`src/rtl/uart_pkg.sv`:
```
// uart_pkg: shared FSM states, frame layout and frame builder for the UART transmitter.
// Macro UART_TX_PARITY_EN selects the 11-bit frame with even parity; undefined gives a 10-bit frame.
package uart_pkg;
    typedef enum logic {IDLE, SHIFT} state_t;
    localparam int UART_DATA_W    = 8;
    localparam int UART_FRAME_W   = 11;
    localparam int FRAME_START    = 0;
    localparam int FRAME_DATA_LSB = 1;
    localparam int FRAME_PARITY   = 9;
`ifdef UART_TX_PARITY_EN
    localparam int FRAME_STOP     = 10;
    localparam int FRAME_BITS     = 11;
`else
    localparam int FRAME_STOP     = 9;
    localparam int FRAME_BITS     = 10;
`endif

    function automatic logic [UART_FRAME_W-1:0] build_frame(input logic [UART_DATA_W-1:0] d);
        logic [UART_FRAME_W-1:0] f;
        f = '1;
        f[FRAME_START] = 1'b0;
        f[FRAME_DATA_LSB +: UART_DATA_W] = d;
`ifdef UART_TX_PARITY_EN
        f[FRAME_PARITY] = ^d;
`else
        f[FRAME_PARITY] = 1'b1;
`endif
        f[FRAME_STOP] = 1'b1;
        return f;
    endfunction
endpackage

```
`src/rtl/uart_baud_gen.sv`:
```
// uart_baud_gen: bit-period counter, pulses bit_done on the last clock of each serial bit.
module uart_baud_gen #(
    parameter int CLKS_PER_BIT = 16
) (
    input  logic rxclk,
    input  logic rxreset,
    input  logic clr,
    input  logic en,
    output logic bit_done
);
    localparam int CW = $clog2(CLKS_PER_BIT);

    logic [CW-1:0] cnt;

    assign bit_done = en && (cnt == CW'(CLKS_PER_BIT - 1));

    // count clocks within a bit, wrapping at the end of each bit period
    always_ff @(posedge rxclk or posedge rxreset) begin
        if (rxreset)
            cnt <= '0;
        else if (clr)
            cnt <= '0;
        else if (en)
            cnt <= bit_done ? '0 : cnt + 1'b1;
    end
endmodule

```
`src/rtl/uart_tx_scheduler.sv`:
```
// uart_tx_scheduler: round-robin arbiter sharing one UART transmit line among NREQ byte producers.
// Define UART_TX_PARITY_EN for 11-bit frames with even parity; default build sends 10-bit frames.
module uart_tx_scheduler
    import uart_pkg::*;
#(
    parameter int NREQ         = 4,
    parameter int CLKS_PER_BIT = 16
) (
    input  logic                        rxclk,
    input  logic                        rxreset,
    input  logic [NREQ-1:0]             req,
    input  logic [UART_DATA_W*NREQ-1:0] req_data,
    output logic [NREQ-1:0]             grant,
    output logic                        busy,
    output logic [$clog2(NREQ)-1:0]     cur_id,
    output logic [UART_FRAME_W-1:0]     frame,
    output logic                        txd
);
    localparam int IDW = $clog2(NREQ);

    state_t                 state;
    logic [IDW-1:0]         last;
    logic [IDW-1:0]         win;
    logic [NREQ-1:0]        win_oh;
    logic [UART_DATA_W-1:0] win_data;
    logic [3:0]             bit_idx;
    logic [3:0]             nxt_idx;
    logic                   bit_done;

    function automatic logic [IDW-1:0] rr_pick(input logic [NREQ-1:0] r, input logic [IDW-1:0] l);
        rr_pick = l;
        for (int k = NREQ; k >= 1; k--)
            if (r[(int'(l) + k) % NREQ])
                rr_pick = IDW'((int'(l) + k) % NREQ);
    endfunction

    assign win      = rr_pick(req, last);
    assign win_oh   = NREQ'(1) << win;
    assign win_data = req_data[UART_DATA_W*win +: UART_DATA_W];
    assign nxt_idx  = bit_idx + 4'd1;

    uart_baud_gen #(.CLKS_PER_BIT(CLKS_PER_BIT)) u_baud (
        .rxclk    (rxclk),
        .rxreset  (rxreset),
        .clr      (state == IDLE),
        .en       (state == SHIFT),
        .bit_done (bit_done)
    );

    // arbitrate in IDLE, then shift the captured frame out one bit per baud period
    always_ff @(posedge rxclk or posedge rxreset) begin
        if (rxreset) begin
            state   <= IDLE;
            last    <= IDW'(NREQ - 1);
            grant   <= '0;
            busy    <= 1'b0;
            cur_id  <= '0;
            frame   <= '0;
            txd     <= 1'b1;
            bit_idx <= '0;
        end else begin
            grant <= '0;
            if (state == IDLE) begin
                if (|req) begin
                    grant   <= win_oh;
                    cur_id  <= win;
                    last    <= win;
                    frame   <= build_frame(win_data);
                    bit_idx <= '0;
                    busy    <= 1'b1;
                    txd     <= 1'b0;
                    state   <= SHIFT;
                end
            end else if (bit_done) begin
                if (bit_idx == 4'(FRAME_BITS - 1)) begin
                    state <= IDLE;
                    busy  <= 1'b0;
                    txd   <= 1'b1;
                end else begin
                    bit_idx <= nxt_idx;
                    txd     <= frame[nxt_idx];
                end
            end
        end
    end
endmodule
```
`config.mk`:
```
export PLATFORM = asap7
export DESIGN_NAME = uart_tx_scheduler
export DESIGN_NICKNAME = d
export VERILOG_FILES = /design/src/rtl/uart_pkg.sv /design/src/rtl/uart_baud_gen.sv /design/src/rtl/uart_tx_scheduler.sv
export SDC_FILE = /design/constraint.sdc
export NUM_CORES = 1
export LEC_CHECK = 0
export ABC_CLOCK_PERIOD_IN_PS = 340
export CAP_MARGIN = 20
export CORE_UTILIZATION = 45
export CORNER = TC
export CTS_BUF_LIST = BUFx8_ASAP7_75t_R
export DETAILED_ROUTE_END_ITERATION = 10
export DONT_BUFFER_PORTS = 1
export REMOVE_ABC_BUFFERS = 1
export SYNTH_ARGS = -nofsm -noshare
export SYNTH_HDL_FRONTEND = slang
export SYNTH_HIERARCHICAL = 1
export SYNTH_MINIMUM_KEEP_SIZE = 0
export SYNTH_SLANG_ARGS = --single-unit
```
`constraint.sdc`:
```
# times in ps, capacitances in fF
create_clock -name rxclk -period 340 [get_ports rxclk]
set_clock_uncertainty 10 [all_clocks]
set_input_delay 68 -clock rxclk [delete_from_list [all_inputs] [get_ports rxclk]]
set_output_delay 68 -clock rxclk [all_outputs]
set_load 0.5 [all_outputs]
```
---- After elaboration in Yosys (flattened, before gate mapping) ----
Index checks and enable logic that the tools add are counted.
W data, S select, Z words.
word-level totals
  latch bits .............................. 0
  register bits after elaboration ......... 28
  logic and storage cells ................. 81
  output and inout bits ................... 19
  memories ................................ 0
  ROM bits ................................ 0
  memory bits (writable) .................. 0
cells by class
  reductions and logical operators ........ 11
  $add $sub $neg .......................... 6
  bitwise operators ....................... 5
  eq/ne operators ......................... 5
  muxes and demuxes ....................... 38
  magnitude comparators ................... 5
  multiply operators ...................... 0
  shifts and indexed selects .............. 2
  div/mod/pow operators ................... 0
operator list
  operator               count
  $mux W4                8
  $shiftx A32 B6 Y8      1
  $mux W1                21
  $lt A3 B4 Y1 const B   4
  $add A4 B1 Y4 const B  2
  $bmux W1 S2            4
  $eq A4 B4 Y1 const B   2
  $mux W2                4
  $reduce_or A2 Y1       4
  $reduce_and A3 Y1      2
  $lt A4 B5 Y1 const B   1
  $add A2 B1 Y2 const B  2
  $add A2 B2 Y2 const B  2
  $and A1 B1 Y1 const A  4
  $bmux W1 S4            1
  $ne A2 B1 Y1 const B   2
  $reduce_and A2 Y1      2
  $reduce_or A4 Y1       1
  $shl A1 B2 Y4 const A  1
  $ne A2 B2 Y1 const B   1
  $reduce_bool A2 Y1     1
  $logic_and A1 B1 Y1    1
  $not A1 Y1             1

---- Depth between registers and ports, before layout ----
Gate-level depths: netlist (run 1).
  word-level depth ........................ 13
  gate-level depth with buffers ........... 8
  depth with buffers taken out ............ 8

---- Hierarchy ----
The synthesis (run 1) kept the hierarchy.
by module, submodules not included
  module             times used  sequential area each (µm²)  area each (µm²)  cells each
  uart_tx_scheduler  1           9.098                       22.628           169
  uart_baud_gen      1           1.516                       3.033            21

---- Worst setup path after synthesis (run 1) ----
No wires, ideal clock.
  path type ............................... reg-to-reg
  from .................................... reg state
  to ...................................... reg bit_idx[1]
  data required time ...................... 308.0 ps
  cell stages (with the launch flop) ...... 9
  slack ................................... 8.0 ps
  buffers on the path ..................... 0
  arrival ................................. 300.1 ps
  cell sequence ........................... DFFASRHQNx1 > INVx1 > INVx2 > OR4x1 > NOR2x1 > AND2x2 > NAND2x1 > OR3x1 > NAND2x1
on the way
  word-level cells in the longest chain between the ends .. 3
  elaborated cells between the ends (all ways) .. 6
RTL lines
  what                                line                     source
  start: declaration                  uart_tx_scheduler.sv:21  state_t state;
  start signal: assignment            uart_tx_scheduler.sv:53  state <= IDLE;
  start signal: assignment            uart_tx_scheduler.sv:72  state <= SHIFT;
  start signal: assignment            uart_tx_scheduler.sv:76  state <= IDLE;
  $logic_and A1 B1 Y1                 uart_baud_gen.sv:15      assign bit_done = en && (cnt == CW'(CLKS_PER_BIT - 1));
  via bit_done                        uart_tx_scheduler.sv:28  logic bit_done;
  $ne A2 B1 Y1 (no source line)       n/a
  $reduce_and A3 Y1 (no source line)  n/a
  end signal: assignment              uart_tx_scheduler.sv:80  bit_idx <= nxt_idx;
  end: declaration                    uart_tx_scheduler.sv:26  logic [3:0] bit_idx;
The timed path passes the listed nets, and every way through them passes these cells.
A chain may end at the register's enable or synchronous reset.

---- Worst setup path in the final report (run 1) ----
  from .................................... reg last[0]
  to ...................................... reg frame[6]
on the way
  word-level cells in the longest chain between the ends .. 9
  elaborated cells between the ends (all ways) .. 21
RTL lines
  what                                        line                                              source
  start: declaration                          uart_tx_scheduler.sv:22                           logic [IDW-1:0] last;
  start signal: assignment                    uart_tx_scheduler.sv:54                           last <= IDW'(NREQ - 1);
  start signal: assignment                    uart_tx_scheduler.sv:67                           last <= win;
  $add A2 B1 Y2                               uart_tx_scheduler.sv:33, uart_tx_scheduler.sv:34
  $bmux W1 S2                                 uart_tx_scheduler.sv:33                           if (r[(int'(l) + k) % NREQ])
  $mux W1 (not written as such) (2 in a row)  uart_tx_scheduler.sv:33
  $mux W2 (3 in a row)                        uart_tx_scheduler.sv:33
  $mux W2 *                                   uart_tx_scheduler.sv:33
  $shiftx A32 B6 Y8 *                         uart_tx_scheduler.sv:39                           assign win_data = req_data[UART_DATA_W*win +: UART_DATA_W];
  end signal: assignment                      uart_tx_scheduler.sv:68                           frame <= build_frame(win_data);
  end: declaration                            uart_tx_scheduler.sv:16                           output logic [UART_FRAME_W-1:0] frame,
Mark *: on every way between the ends. The rest lies on a longest branch, timed or not. The select of a mux whose other input is x is not followed.

==> metrics.txt, run 1 <==
# TYPE chip_impl_metric gauge
chip_impl_metric{name="wl_per_cell",unit="um"} 2.075
chip_impl_info{name="critical-path-slowest-cell",value="OR3x1"} 1
chip_impl_metric{name="max-clock-path-buffers",unit=""} 2
chip_impl_metric{name="final.setup.tns",unit="ps"} 0
chip_impl_metric{name="gr_overflow_total",unit=""} 0
chip_impl_info{name="yosys_most_used_dff",value="DFFASRHQNx1"} 1
chip_impl_info{name="timing_worst_setup_path_type",value="register to register"} 1
chip_impl_metric{name="first_pass_iters",unit=""} 3
chip_impl_metric{name="diodes",unit=""} 0
chip_impl_metric{name="route.antenna.remaining_nets",unit=""} 0
chip_impl_metric{name="design.final.nets",unit=""} 253
chip_impl_metric{name="chipWidth",unit="um"} 9.551
chip_impl_info{name="run_status",value="finished clean"} 1
chip_impl_info{name="timing.critical_path.max_delay_family",value="compound AO/OA/AOI/OAI gates"} 1
chip_impl_metric{name="maxSlewHeadroom",unit="%"} 49.69
chip_impl_metric{name="min_period",unit="ps"} 318.0
chip_impl_metric{name="track_usage",unit="%"} 7.461
chip_impl_metric{name="setup-violations-final",unit=""} 0
chip_impl_info{name="timing.hold.worst.class",value="input port to asynchronous set/reset pin"} 1
chip_impl_metric{name="ir_drop",unit="mV"} 2.372
chip_impl_info{name="worstReg2RegStart",value="last[0]$_DFFE_PP1P_"} 1
chip_impl_info{name="worst_setup_path_end_kind",value="register"} 1
chip_impl_metric{name="initial_utilization",unit="%"} 46.90
chip_impl_metric{name="syn2layout_area_growth",unit="%"} 10.91
chip_impl_metric{name="postCtsResizedCells",unit=""} 0
chip_impl_metric{name="drive_above_1_share",unit="%"} 28.97
chip_impl_info{name="worst_setup_path_start_kind",value="register"} 1
chip_impl_metric{name="ioPinCount",unit=""} 57
chip_impl_metric{name="postSynthCellCount",unit=""} 190
chip_impl_metric{name="detailedRoute.firstIterationViolations",unit=""} 98
chip_impl_metric{name="post_detailed_routing_wire_length",unit="um"} 556
chip_impl_info{name="layout_commonest_cell",value="INVx1"} 1
chip_impl_info{name="grt_setup_unrepaired",value="false"} 1
chip_impl_metric{name="worstMarginPinSlew",unit="ps"} 161.0
chip_impl_metric{name="arrival_time_reported_for_the_critical_path_endpoint",unit="ps"} 351
chip_impl_metric{name="synthesis.area_per_instance",unit="um2"} 0.1351
chip_impl_metric{name="num_vias",unit=""} 1860
chip_impl_metric{name="ys_seq_elements",unit=""} 28
chip_impl_metric{name="max_freq",unit="MHz"} 3144
chip_impl_metric{name="required",unit="ps"} 373
chip_impl_info{name="worstSetupStartpoint",value="last[0]$_DFFE_PP1P_"} 1
chip_impl_metric{name="filler_cell_count",unit=""} 330
chip_impl_metric{name="yosysWarnings",unit=""} 33
chip_impl_metric{name="first_global_vias",unit=""} 1694
chip_impl_metric{name="pwrdens",unit="nW/um2"} 10550
chip_impl_metric{name="postCtsSetupRepairBufs",unit=""} 0
chip_impl_info{name="worstPathCellList",value="OR3x1 -> OAI21x1 -> AO221x1 -> OA211x2"} 1
chip_impl_metric{name="portBuffers",unit=""} 0
chip_impl_metric{name="detail_route.drc_violations",unit=""} 0
chip_impl_metric{name="die-area",unit="um2"} 91.22
chip_impl_metric{name="worstPathMaxFanout",unit=""} 20
chip_impl_metric{name="max_stage_delay",unit="ps"} 79
chip_impl_metric{name="synth_async_sr_flop_share",unit="%"} 100.0
chip_impl_metric{name="maximum_number_of_pins_on_one_net_before_global_route_repair",unit=""} 21
chip_impl_metric{name="slew_viol_final",unit=""} 0
chip_impl_info{name="most_frequent_cells_in_the_layout",value="INVx1 (32), DFFASRHQNx1 (28), TIEHIx1 (28)"} 1
chip_impl_metric{name="first_pass_grt_wire_length",unit="um"} 837
chip_impl_metric{name="placement_rows",unit=""} 27
chip_impl_metric{name="chipHeight",unit="um"} 9.551
chip_impl_metric{name="core_region_area",unit="um2"} 54.72
chip_impl_metric{name="tritoncts_buffer_count",unit=""} 3
chip_impl_metric{name="yosysUniqueCellTypes",unit=""} 33
chip_impl_metric{name="dp.final_hpwl",unit="um"} 418.7
chip_impl_metric{name="ys_seq_area_share",unit="%"} 41.36
chip_impl_metric{name="final_min_period_over_clock_period",unit="%"} 93.54
chip_impl_info{name="cts_tree",value="done"} 1
chip_impl_info{name="clockRootBuffer",value="BUFx8"} 1
chip_impl_metric{name="cp.buffers_inverters",unit=""} 0
chip_impl_metric{name="drv_cap",unit=""} 0
chip_impl_metric{name="via_per_inst",unit=""} 6.940
chip_impl_metric{name="clkSlewWorstSetupHoldPaths",unit="ps"} 19
chip_impl_metric{name="tritoncts_num_sinks",unit=""} 28
chip_impl_metric{name="htreeDepth",unit=""} 1
chip_impl_metric{name="timing_hold_violations_final",unit=""} 0
chip_impl_metric{name="gpl.final_weighted_congestion",unit=""} 0.5434
chip_impl_metric{name="post_synth_instance_area",unit="um2"} 25.66
chip_impl_metric{name="clk_latency",unit="ps"} 47
chip_impl_metric{name="post_route_utilization",unit="%"} 52.01
chip_impl_metric{name="leakage",unit="nW"} 18.45
[layout make-up]
class | instances | area, um2 | share of cell area, %
Multi-Input combinational cell | 114 | 12.33 | 43.34
Sequential cell | 28 | 10.61 | 37.29
Tap cell | 54 | 1.575 | 5.533
Inverter | 33 | 1.458 | 5.123
Tie cell | 29 | 1.268 | 4.457
Clock buffer | 4 | 0.6998 | 2.459
Timing Repair Buffer | 6 | 0.5103 | 1.793
[metrics by stage]
stage / total power (W) / setup WS (ps) / cells / hold slack [ps] / cell area, um2
floorplan: 0.0002140 / 7.389 / 203 / 45.45 / 25.56
global placement: 0.0002289 / 13.84 / 262 / 46.92 / 27.57
detailed placement: 0.0002310 / 4.167 / 262 / 47.41 / 27.57
CTS: 0.0003006 / 4.024 / 267 / 11.08 / 28.34
global route: 0.0003108 / 13.74 / 268 / 10.78 / 28.46
finish: 0.0003003 / 21.95 / 268 / 11.10 / 28.46
[metal layers]
metal	share of wire, %	up-vias	track usage [%]	wire, um
M1	-	673	-	-
M2	34	1007	15.83	188
M3	45	144	13.87	250
M4	13	36	3.675	74
M5	7.7	0	3.455	43
M6	0	0	0	0
M7	0	-	0	0
[power breakdown]
group | internal [W] | switching, W
Combinational | 0.0000524 | 0.0000519
Clock | 0.0000401 | 0.0000301
Sequential | 0.000108 | 0.0000179
Total | 0.000200 | 0.0000999
[cells by family (layout without fill, tap and decap cells)]
logic type	Yosys count	in the layout	share of synthesized area, %
buf+inv	46	43	10.51
xor+xnor	2	2	1.250
other cells	3	29	0.5114
compound gates	54	55	25.85
flops	28	28	41.36
simple gates	57	57	20.51
[final timing paths]
kind                                        endpoint  depth (start not counted)  slack, ps
setup / recovery                frame[6]$_DFFE_PP0P_                          4         22
hold / removal             u_baud/cnt[2]$_DFFE_PP0P_                          2         11
setup reg to reg                frame[6]$_DFFE_PP0P_                          4         22
hold reg to reg                     busy$_DFFE_PP0P_                          2         64
max in group asynchronous     bit_idx[3]$_DFFE_PP0P_                          2        204
min in group rxclk              frame[2]$_DFFE_PP0P_                          2         51
[synthesized netlist by cell type, types with 2 or more instances]
master,number,share of area [%]
AND3x1,3,1.0
XNOR2x2,2,1.3
BUFx3,2,0.68
BUFx2,9,2.6
OR4x1,5,2.0
INVx1,32,5.5
AND2x2,18,6.1
NOR2x1,5,1.7
OR3x1,6,2.0
NAND2x1,11,3.8
AO221x2,2,1.3
OA21x2,6,2.4
OA22x2,2,1.1
AO221x1,14,8.0
OAI21x1,3,1.4
AOI21x1,3,1.4
OA211x2,14,6.4
OR2x2,3,1.0
TIEHIx1,2,0.34
AO21x1,7,2.4
DFFASRHQNx1,28,41
AND4x1,2,0.80
[flip-flops by register name (all words and copies together) (netlist names)]
register,count
frame,9
bit_idx,4
grant,4
u_baud/cnt,4
cur_id,2
last,2
busy,1
state,1
txd,1
[timing repair]
action | CTS | global route
hold buffers | 1 | 0
setup endpoints to repair | 0 | 8
endpoints found under the hold margin | 4 | 0
Note: power is estimated with default switching activity, not from simulation.
==> inputs of run 2 (changes only) <==
- GPL_TIMING_DRIVEN: not set -> 0
==> run 2 against run 1 <==
Critical path depth is the same. Power shrank 4.8%. Flip-flop and latch count is the same. Count of clock-buffer cells in the layout shrank 1. Non-clock buffer count shrank 2. Register-to-register slack lost 5 ps. Design area shrank 1.2%. Global-route usage shrank 0.23 points. Via count grew 0.97%. Hold slack gained 0.064 ps. Sequential share of layout area grew 0.44 points.
==> metrics.txt, run 2 (synthesis gave the netlist of run 1 again) <==
# TYPE chip_impl_metric gauge
chip_impl_metric{name="ioPinCount",unit=""} 57
chip_impl_info{name="timing.hold.worst.class",value="input port to asynchronous set/reset pin"} 1
chip_impl_metric{name="htreeDepth",unit=""} 1
chip_impl_metric{name="num_vias",unit=""} 1878
chip_impl_metric{name="fin_hold_ws",unit="ps"} 11.16
chip_impl_info{name="max_flop_register",value="frame"} 1
chip_impl_info{name="layout_commonest_cell",value="INVx1"} 1
chip_impl_metric{name="timing_hold_violations_final",unit=""} 0
chip_impl_metric{name="post_dp_cell_area",unit="um2"} 27.13
chip_impl_metric{name="route.antenna.remaining_nets",unit=""} 0
chip_impl_metric{name="total_power",unit="W"} 0.0002859
chip_impl_metric{name="clkSlewWorstSetupHoldPaths",unit="ps"} 19
chip_impl_metric{name="max_freq",unit="MHz"} 3093
chip_impl_metric{name="first_pass_iters",unit=""} 2
chip_impl_metric{name="drive_above_1_share",unit="%"} 28.44
chip_impl_metric{name="dp.final_hpwl",unit="um"} 409.6
chip_impl_metric{name="detail_route.drc_violations",unit=""} 0
chip_impl_metric{name="chipWidth",unit="um"} 9.551
chip_impl_metric{name="tritoncts_num_sinks",unit=""} 28
chip_impl_metric{name="drv_cap",unit=""} 0
chip_impl_info{name="cts_tree",value="done"} 1
chip_impl_metric{name="r2r.worst_path.cells",unit=""} 4
chip_impl_info{name="timing_worst_setup_path_type",value="register to register"} 1
chip_impl_metric{name="required",unit="ps"} 371
chip_impl_metric{name="post_detailed_routing_wire_length",unit="um"} 552
chip_impl_metric{name="portBuffers",unit=""} 0
chip_impl_metric{name="worstMarginPinSlew",unit="ps"} 220.3
chip_impl_metric{name="largest_register_ffs",unit=""} 9
chip_impl_metric{name="via_per_inst",unit=""} 7.087
chip_impl_metric{name="gpl.final_weighted_congestion",unit=""} 0.5283
chip_impl_metric{name="m3WireLength",unit="um"} 265
chip_impl_metric{name="clk_latency",unit="ps"} 47
chip_impl_metric{name="arrival_time_reported_for_the_critical_path_endpoint",unit="ps"} 354
chip_impl_info{name="clockRootBuffer",value="BUFx8"} 1
chip_impl_metric{name="die-area",unit="um2"} 91.22
chip_impl_metric{name="design.final.nets",unit=""} 251
chip_impl_metric{name="first_global_vias",unit=""} 1766
chip_impl_metric{name="chipHeight",unit="um"} 9.551
chip_impl_metric{name="track_usage",unit="%"} 7.230
chip_impl_metric{name="maxSlewHeadroom",unit="%"} 31.16
chip_impl_info{name="worstReg2RegStart",value="last[0]$_DFFE_PP1P_"} 1
chip_impl_metric{name="post_route_utilization",unit="%"} 51.40
chip_impl_metric{name="diodes",unit=""} 0
chip_impl_metric{name="final_non_filler_cell_area",unit="um2"} 28.12
chip_impl_metric{name="first_pass_grt_wire_length",unit="um"} 825
chip_impl_metric{name="gr_overflow_total",unit=""} 0
chip_impl_info{name="grt_setup_unrepaired",value="false"} 1
chip_impl_metric{name="leakage",unit="nW"} 18.06
chip_impl_metric{name="final_min_period_over_clock_period",unit="%"} 95.09
chip_impl_metric{name="routed-wl-m4",unit="um"} 58
chip_impl_metric{name="initial_utilization",unit="%"} 46.90
chip_impl_info{name="regToRegEndpoint",value="frame[6]$_DFFE_PP0P_"} 1
chip_impl_metric{name="r2r_setup_slack",unit="ps"} 17
chip_impl_metric{name="wirelength_m2",unit="um"} 195
chip_impl_metric{name="max-clock-path-buffers",unit=""} 2
chip_impl_metric{name="maximum_number_of_pins_on_one_net_before_global_route_repair",unit=""} 25
chip_impl_metric{name="worstPathMaxFanout",unit=""} 20
chip_impl_metric{name="wl_per_cell",unit="um"} 2.083
chip_impl_info{name="run_status",value="finished clean"} 1
chip_impl_metric{name="detailedRoute.firstIterationViolations",unit=""} 38
chip_impl_info{name="worst_setup_path_start_kind",value="register"} 1
chip_impl_metric{name="pwrdens",unit="nW/um2"} 10160
chip_impl_metric{name="placement_rows",unit=""} 27
chip_impl_metric{name="ir_drop",unit="mV"} 2.253
chip_impl_metric{name="core_region_area",unit="um2"} 54.72
chip_impl_metric{name="setup-violations-final",unit=""} 0
chip_impl_info{name="most_frequent_cells_in_the_layout",value="INVx1 (31), DFFASRHQNx1 (28), TIEHIx1 (28)"} 1
chip_impl_info{name="worst_setup_path_end_kind",value="register"} 1
chip_impl_metric{name="min_period",unit="ps"} 323.3
chip_impl_metric{name="slew_viol_final",unit=""} 0
chip_impl_metric{name="tritoncts_buffer_count",unit=""} 3
chip_impl_metric{name="syn2layout_area_growth",unit="%"} 9.601
## run 2: changes by cell type in the layout (fill, tap and decap cells not counted)
cell / before / now
BUFx3: 5 / 3
BUFx8: 4 / 3
INVx1: 32 / 31
INVx2: 1 / 2
## run 2: worst max-delay path, stage by stage (launching register included)
cell and delay [ps]:
DFFASRHQNx1 75, OR3x1 82, OAI21x1 67, AO221x1 42, OA211x2 37
## run 2: per-stage QoR
stage	cells	worst slack (ps)	TNS [ps]
floorplan	203	7.389	0
finish	265	16.69	0
CTS	262	4.208	0
detailed placement	257	-13.28	-23.55
global placement	257	-9.422	-18.38
global route	265	8.355	0
## run 2: layout make-up
| type | count | area, um2 |
|---|---|---|
| fill | 313 | 26.59 |
| multi-input combinational | 114 | 12.33 |
| sequential | 28 | 10.61 |
| tap | 54 | 1.575 |
| inverter | 33 | 1.473 |
| tie | 29 | 1.268 |
| clock buffer | 3 | 0.5249 |
| timing repair buffer | 4 | 0.3353 |
## run 2: power by group
part	total [W]	internal [W]	switching, W	leakage [nW]
logic	0.0000935	0.0000492	0.0000443	12.5
clock network	0.0000598	0.0000304	0.0000294	0.716
registers	0.000133	0.000108	0.0000246	4.88
## run 2: routing by layer
layer  part of all wire, %  track usage [%]  up-vias
M1                       -                -      668
M2                      35            14.95     1047
M3                      48            14.71      126
M4                      11            3.078       37
M5                     6.0            2.543        0
M6                       0                0        0
M7                       0                0        -
## run 2: worst max-delay path by stage
stage | start | endpoint | slack [ps]
global route | last[0]$_DFFE_PP1P_ | frame[2]$_DFFE_PP0P_ | 8
detailed placement | state$_DFF_PP0_ | bit_idx[1]$_DFFE_PP0P_ | -13
global placement | state$_DFF_PP0_ | bit_idx[1]$_DFFE_PP0P_ | -9
finish | last[0]$_DFFE_PP1P_ | frame[6]$_DFFE_PP0P_ | 17
CTS | state$_DFF_PP0_ | bit_idx[1]$_DFFE_PP0P_ | 4
floorplan | state$_DFF_PP0_ | bit_idx[1]$_DFFE_PP0P_ | 7
## run 2: what timing repair did
| item | CTS | global route |
|---|---|---|
| setup endpoints to repair | 4 | 2 |
| gates cloned | 1 | 0 |
| gates resized for setup | 1 | 0 |
| hold endpoints to repair | 4 | 0 |
| setup buffers | 0 | 3 |
| hold buffers | 1 | 0 |
==> inputs of run 3 (changes only) <==
- CORE_UTILIZATION: 45 -> 25
==> run 3 against run 2 <==
Wire length down 7.4%. Hold slack worse by 0.14 ps. Global-route usage down 2.9 points. Non-clock buffer count down 2. Final cell count up 7.2%. Flip-flop and latch count unchanged. Combinational power down 1%. Die area up 61%. Highest routed layer unchanged.
==> metrics.txt, run 3 (synthesis gave the netlist of run 1 again) <==
# TYPE chip_impl_metric gauge
chip_impl_info{name="run_status",value="finished clean"} 1
chip_impl_metric{name="ir_drop",unit="mV"} 2.204
chip_impl_metric{name="register_share_of_total_power",unit="%"} 46.2
chip_impl_metric{name="max_stage_delay",unit="ps"} 77
chip_impl_metric{name="max_freq",unit="MHz"} 3203
chip_impl_metric{name="power.clock.fraction",unit="%"} 21.7
chip_impl_metric{name="core_region_area",unit="um2"} 100.9
chip_impl_metric{name="arrival_time_reported_for_the_critical_path_endpoint",unit="ps"} 343
chip_impl_info{name="timing_worst_setup_path_type",value="register to register"} 1
chip_impl_metric{name="route.antenna.remaining_nets",unit=""} 0
chip_impl_metric{name="gpl.final_weighted_congestion",unit=""} 0.5265
chip_impl_metric{name="leakage",unit="nW"} 17.74
chip_impl_metric{name="detailedRoute.firstIterationViolations",unit=""} 81
chip_impl_info{name="worst_setup_path_end_kind",value="register"} 1
chip_impl_metric{name="min_period",unit="ps"} 312.2
chip_impl_metric{name="wl_per_cell",unit="um"} 1.799
chip_impl_metric{name="cp.buffers_inverters",unit=""} 0
chip_impl_metric{name="comb_power_share",unit="%"} 32.2
chip_impl_metric{name="drive_above_1_share",unit="%"} 28.10
chip_impl_metric{name="maxSlewHeadroom",unit="%"} 35.04
chip_impl_metric{name="via_per_inst",unit=""} 6.148
chip_impl_metric{name="maximum_number_of_pins_on_one_net_before_global_route_repair",unit=""} 25
chip_impl_metric{name="portBuffers",unit=""} 0
chip_impl_info{name="worstPathCellList",value="OR3x1 -> OAI21x1 -> AO221x2 -> OA211x2"} 1
chip_impl_info{name="clockRootBuffer",value="BUFx8"} 1
chip_impl_metric{name="worstMarginPinSlew",unit="ps"} 207.9
chip_impl_metric{name="tritoncts_buffer_count",unit=""} 3
chip_impl_info{name="timing.hold.worst.class",value="input port to asynchronous set/reset pin"} 1
chip_impl_metric{name="m3WireLength",unit="um"} 225
chip_impl_info{name="max_flop_register",value="frame"} 1
chip_impl_metric{name="switching_share",unit="%"} 34.24
chip_impl_metric{name="slew_viol_final",unit=""} 0
chip_impl_metric{name="final.setup.tns",unit="ps"} 0
chip_impl_metric{name="post_dp_cell_area",unit="um2"} 27.72
chip_impl_metric{name="power.net_switching",unit="W"} 0.00009817
chip_impl_metric{name="routed-wl-m4",unit="um"} 58
chip_impl_metric{name="chipHeight",unit="um"} 12.13
chip_impl_metric{name="total_power",unit="W"} 0.0002867
chip_impl_metric{name="post_detailed_routing_wire_length",unit="um"} 511
chip_impl_metric{name="fin_hold_ws",unit="ps"} 11.02
chip_impl_metric{name="filler_cell_count",unit=""} 475
chip_impl_metric{name="syn2layout_area_growth",unit="%"} 11.48
chip_impl_metric{name="drv_cap",unit=""} 0
chip_impl_metric{name="timing_hold_violations_final",unit=""} 0
chip_impl_metric{name="pwrdens",unit="nW/um2"} 10020
chip_impl_metric{name="max-clock-path-buffers",unit=""} 2
chip_impl_info{name="critical-path-slowest-cell",value="OR3x1"} 1
chip_impl_metric{name="track_usage",unit="%"} 4.284
chip_impl_metric{name="first_pass_iters",unit=""} 4
chip_impl_info{name="grt_setup_unrepaired",value="false"} 1
chip_impl_metric{name="required",unit="ps"} 371
chip_impl_metric{name="initial_utilization",unit="%"} 25.44
chip_impl_metric{name="dp.final_hpwl",unit="um"} 409.1
chip_impl_metric{name="largest_register_ffs",unit=""} 9
chip_impl_metric{name="worstPathMaxFanout",unit=""} 20
chip_impl_metric{name="tritoncts_num_sinks",unit=""} 28
chip_impl_metric{name="detail_route.drc_violations",unit=""} 0
chip_impl_metric{name="gr_overflow_total",unit=""} 0
chip_impl_metric{name="first_global_vias",unit=""} 1669
chip_impl_metric{name="placement_rows",unit=""} 37
chip_impl_metric{name="cell_depth_of_the_worst_setup_path",unit=""} 4
chip_impl_metric{name="ioPinCount",unit=""} 57
chip_impl_metric{name="r2r.worst_path.cells",unit=""} 4
chip_impl_metric{name="htreeDepth",unit=""} 1
chip_impl_metric{name="first_pass_grt_wire_length",unit="um"} 825
chip_impl_info{name="timing.critical_path.max_delay_family",value="compound AO/OA/AOI/OAI gates"} 1
chip_impl_metric{name="final_non_filler_cell_area",unit="um2"} 28.61
chip_impl_metric{name="num_vias",unit=""} 1746
chip_impl_metric{name="setup-violations-final",unit=""} 0
chip_impl_metric{name="chipWidth",unit="um"} 12.13
chip_impl_metric{name="clkSlewWorstSetupHoldPaths",unit="ps"} 20
chip_impl_metric{name="die-area",unit="um2"} 147.2
chip_impl_info{name="cts_tree",value="done"} 1
chip_impl_metric{name="design.final.nets",unit=""} 249
chip_impl_info{name="worst_setup_path_start_kind",value="register"} 1
chip_impl_metric{name="wirelength_m2",unit="um"} 195
chip_impl_info{name="most_frequent_cells_in_the_layout",value="INVx1 (31), DFFASRHQNx1 (28), TIEHIx1 (28)"} 1
chip_impl_metric{name="p_int",unit="W"} 0.0001885
chip_impl_metric{name="final_min_period_over_clock_period",unit="%"} 91.83
chip_impl_info{name="layout_commonest_cell",value="INVx1"} 1
chip_impl_metric{name="diodes",unit=""} 0
chip_impl_metric{name="clk_latency",unit="ps"} 47
-- run 3: layout make-up --
class	count	area, um2	share of cell area, %
flip-flops and latches	28	10.61	37.10
tie cells	29	1.268	4.434
clock buffers	3	0.5249	1.835
inverters	33	1.473	5.148
multi-input cells	114	12.33	43.12
repair buffers	2	0.1604	0.5607
well taps	74	2.158	7.543
clock inverters	1	0.07290	0.2548
-- run 3: repair_timing --
action / 4_1_cts / 5_1_grt
gates resized for setup: 1 / 0
pin swaps: 0 / 0
endpoints found under the setup margin: 3 / 8
hold buffers: 1 / 0
setup buffers: 1 / 0
hold endpoints to repair: 4 / 0
gates cloned: 0 / 1
-- run 3: per-stage QoR --
stage | utilization, % | cells | setup slack [ps]
floorplan | - | 203 | 7.389
global placement | 27.48 | 277 | -13.36
detailed placement | 27.48 | 277 | -19.67
CTS | 28.24 | 283 | 2.625
global route | 28.36 | 284 | 9.255
finish | 28.36 | 284 | 27.78
-- run 3: worst paths after layout --
check | startpoint | end | slack, ps
max | last[0]$_DFFE_PP1P_ | frame[3]$_DFFE_PP0P_ | 28
min | rxreset | u_baud/cnt[1]$_DFFE_PP0P_ | 11
max reg2reg | last[0]$_DFFE_PP1P_ | frame[3]$_DFFE_PP0P_ | 28
min reg2reg | cur_id[1]$_DFFE_PP0P_ | cur_id[1]$_DFFE_PP0P_ | 65
max in group asynchronous | rxreset | last[0]$_DFFE_PP1P_ | 196
min in group rxclk | req_data[29] | frame[6]$_DFFE_PP0P_ | 50
-- run 3: worst reg2reg max path, delay by kind of cell, from the launching register on --
kind,cells,stage delay (ps)
AO/OA/AOI/OAI,3,141
flip-flops,1,77
AND/OR/NAND/NOR,1,78
-- run 3: power groups by stage --
stage	logic [W]	registers [W]	clock network (W)
global route	0.0000988	0.000134	0.0000661
CTS	0.0000924	0.000132	0.0000638
detailed placement	0.0000922	0.000134	0
global placement	0.0000911	0.000134	0
floorplan	0.0000831	0.000131	0
finish	0.0000923	0.000132	0.0000621
-- run 3: layer usage --
| metal | vias up | track usage [%] | share of wire, % |
|---|---|---|---|
| M1 | 665 | - | - |
| M2 | 942 | 9.558 | 38 |
| M3 | 111 | 7.802 | 44 |
| M4 | 28 | 2.123 | 11 |
| M5 | 0 | 1.723 | 6.3 |
| M6 | 0 | 0 | 0 |
| M7 | - | 0 | 0 |
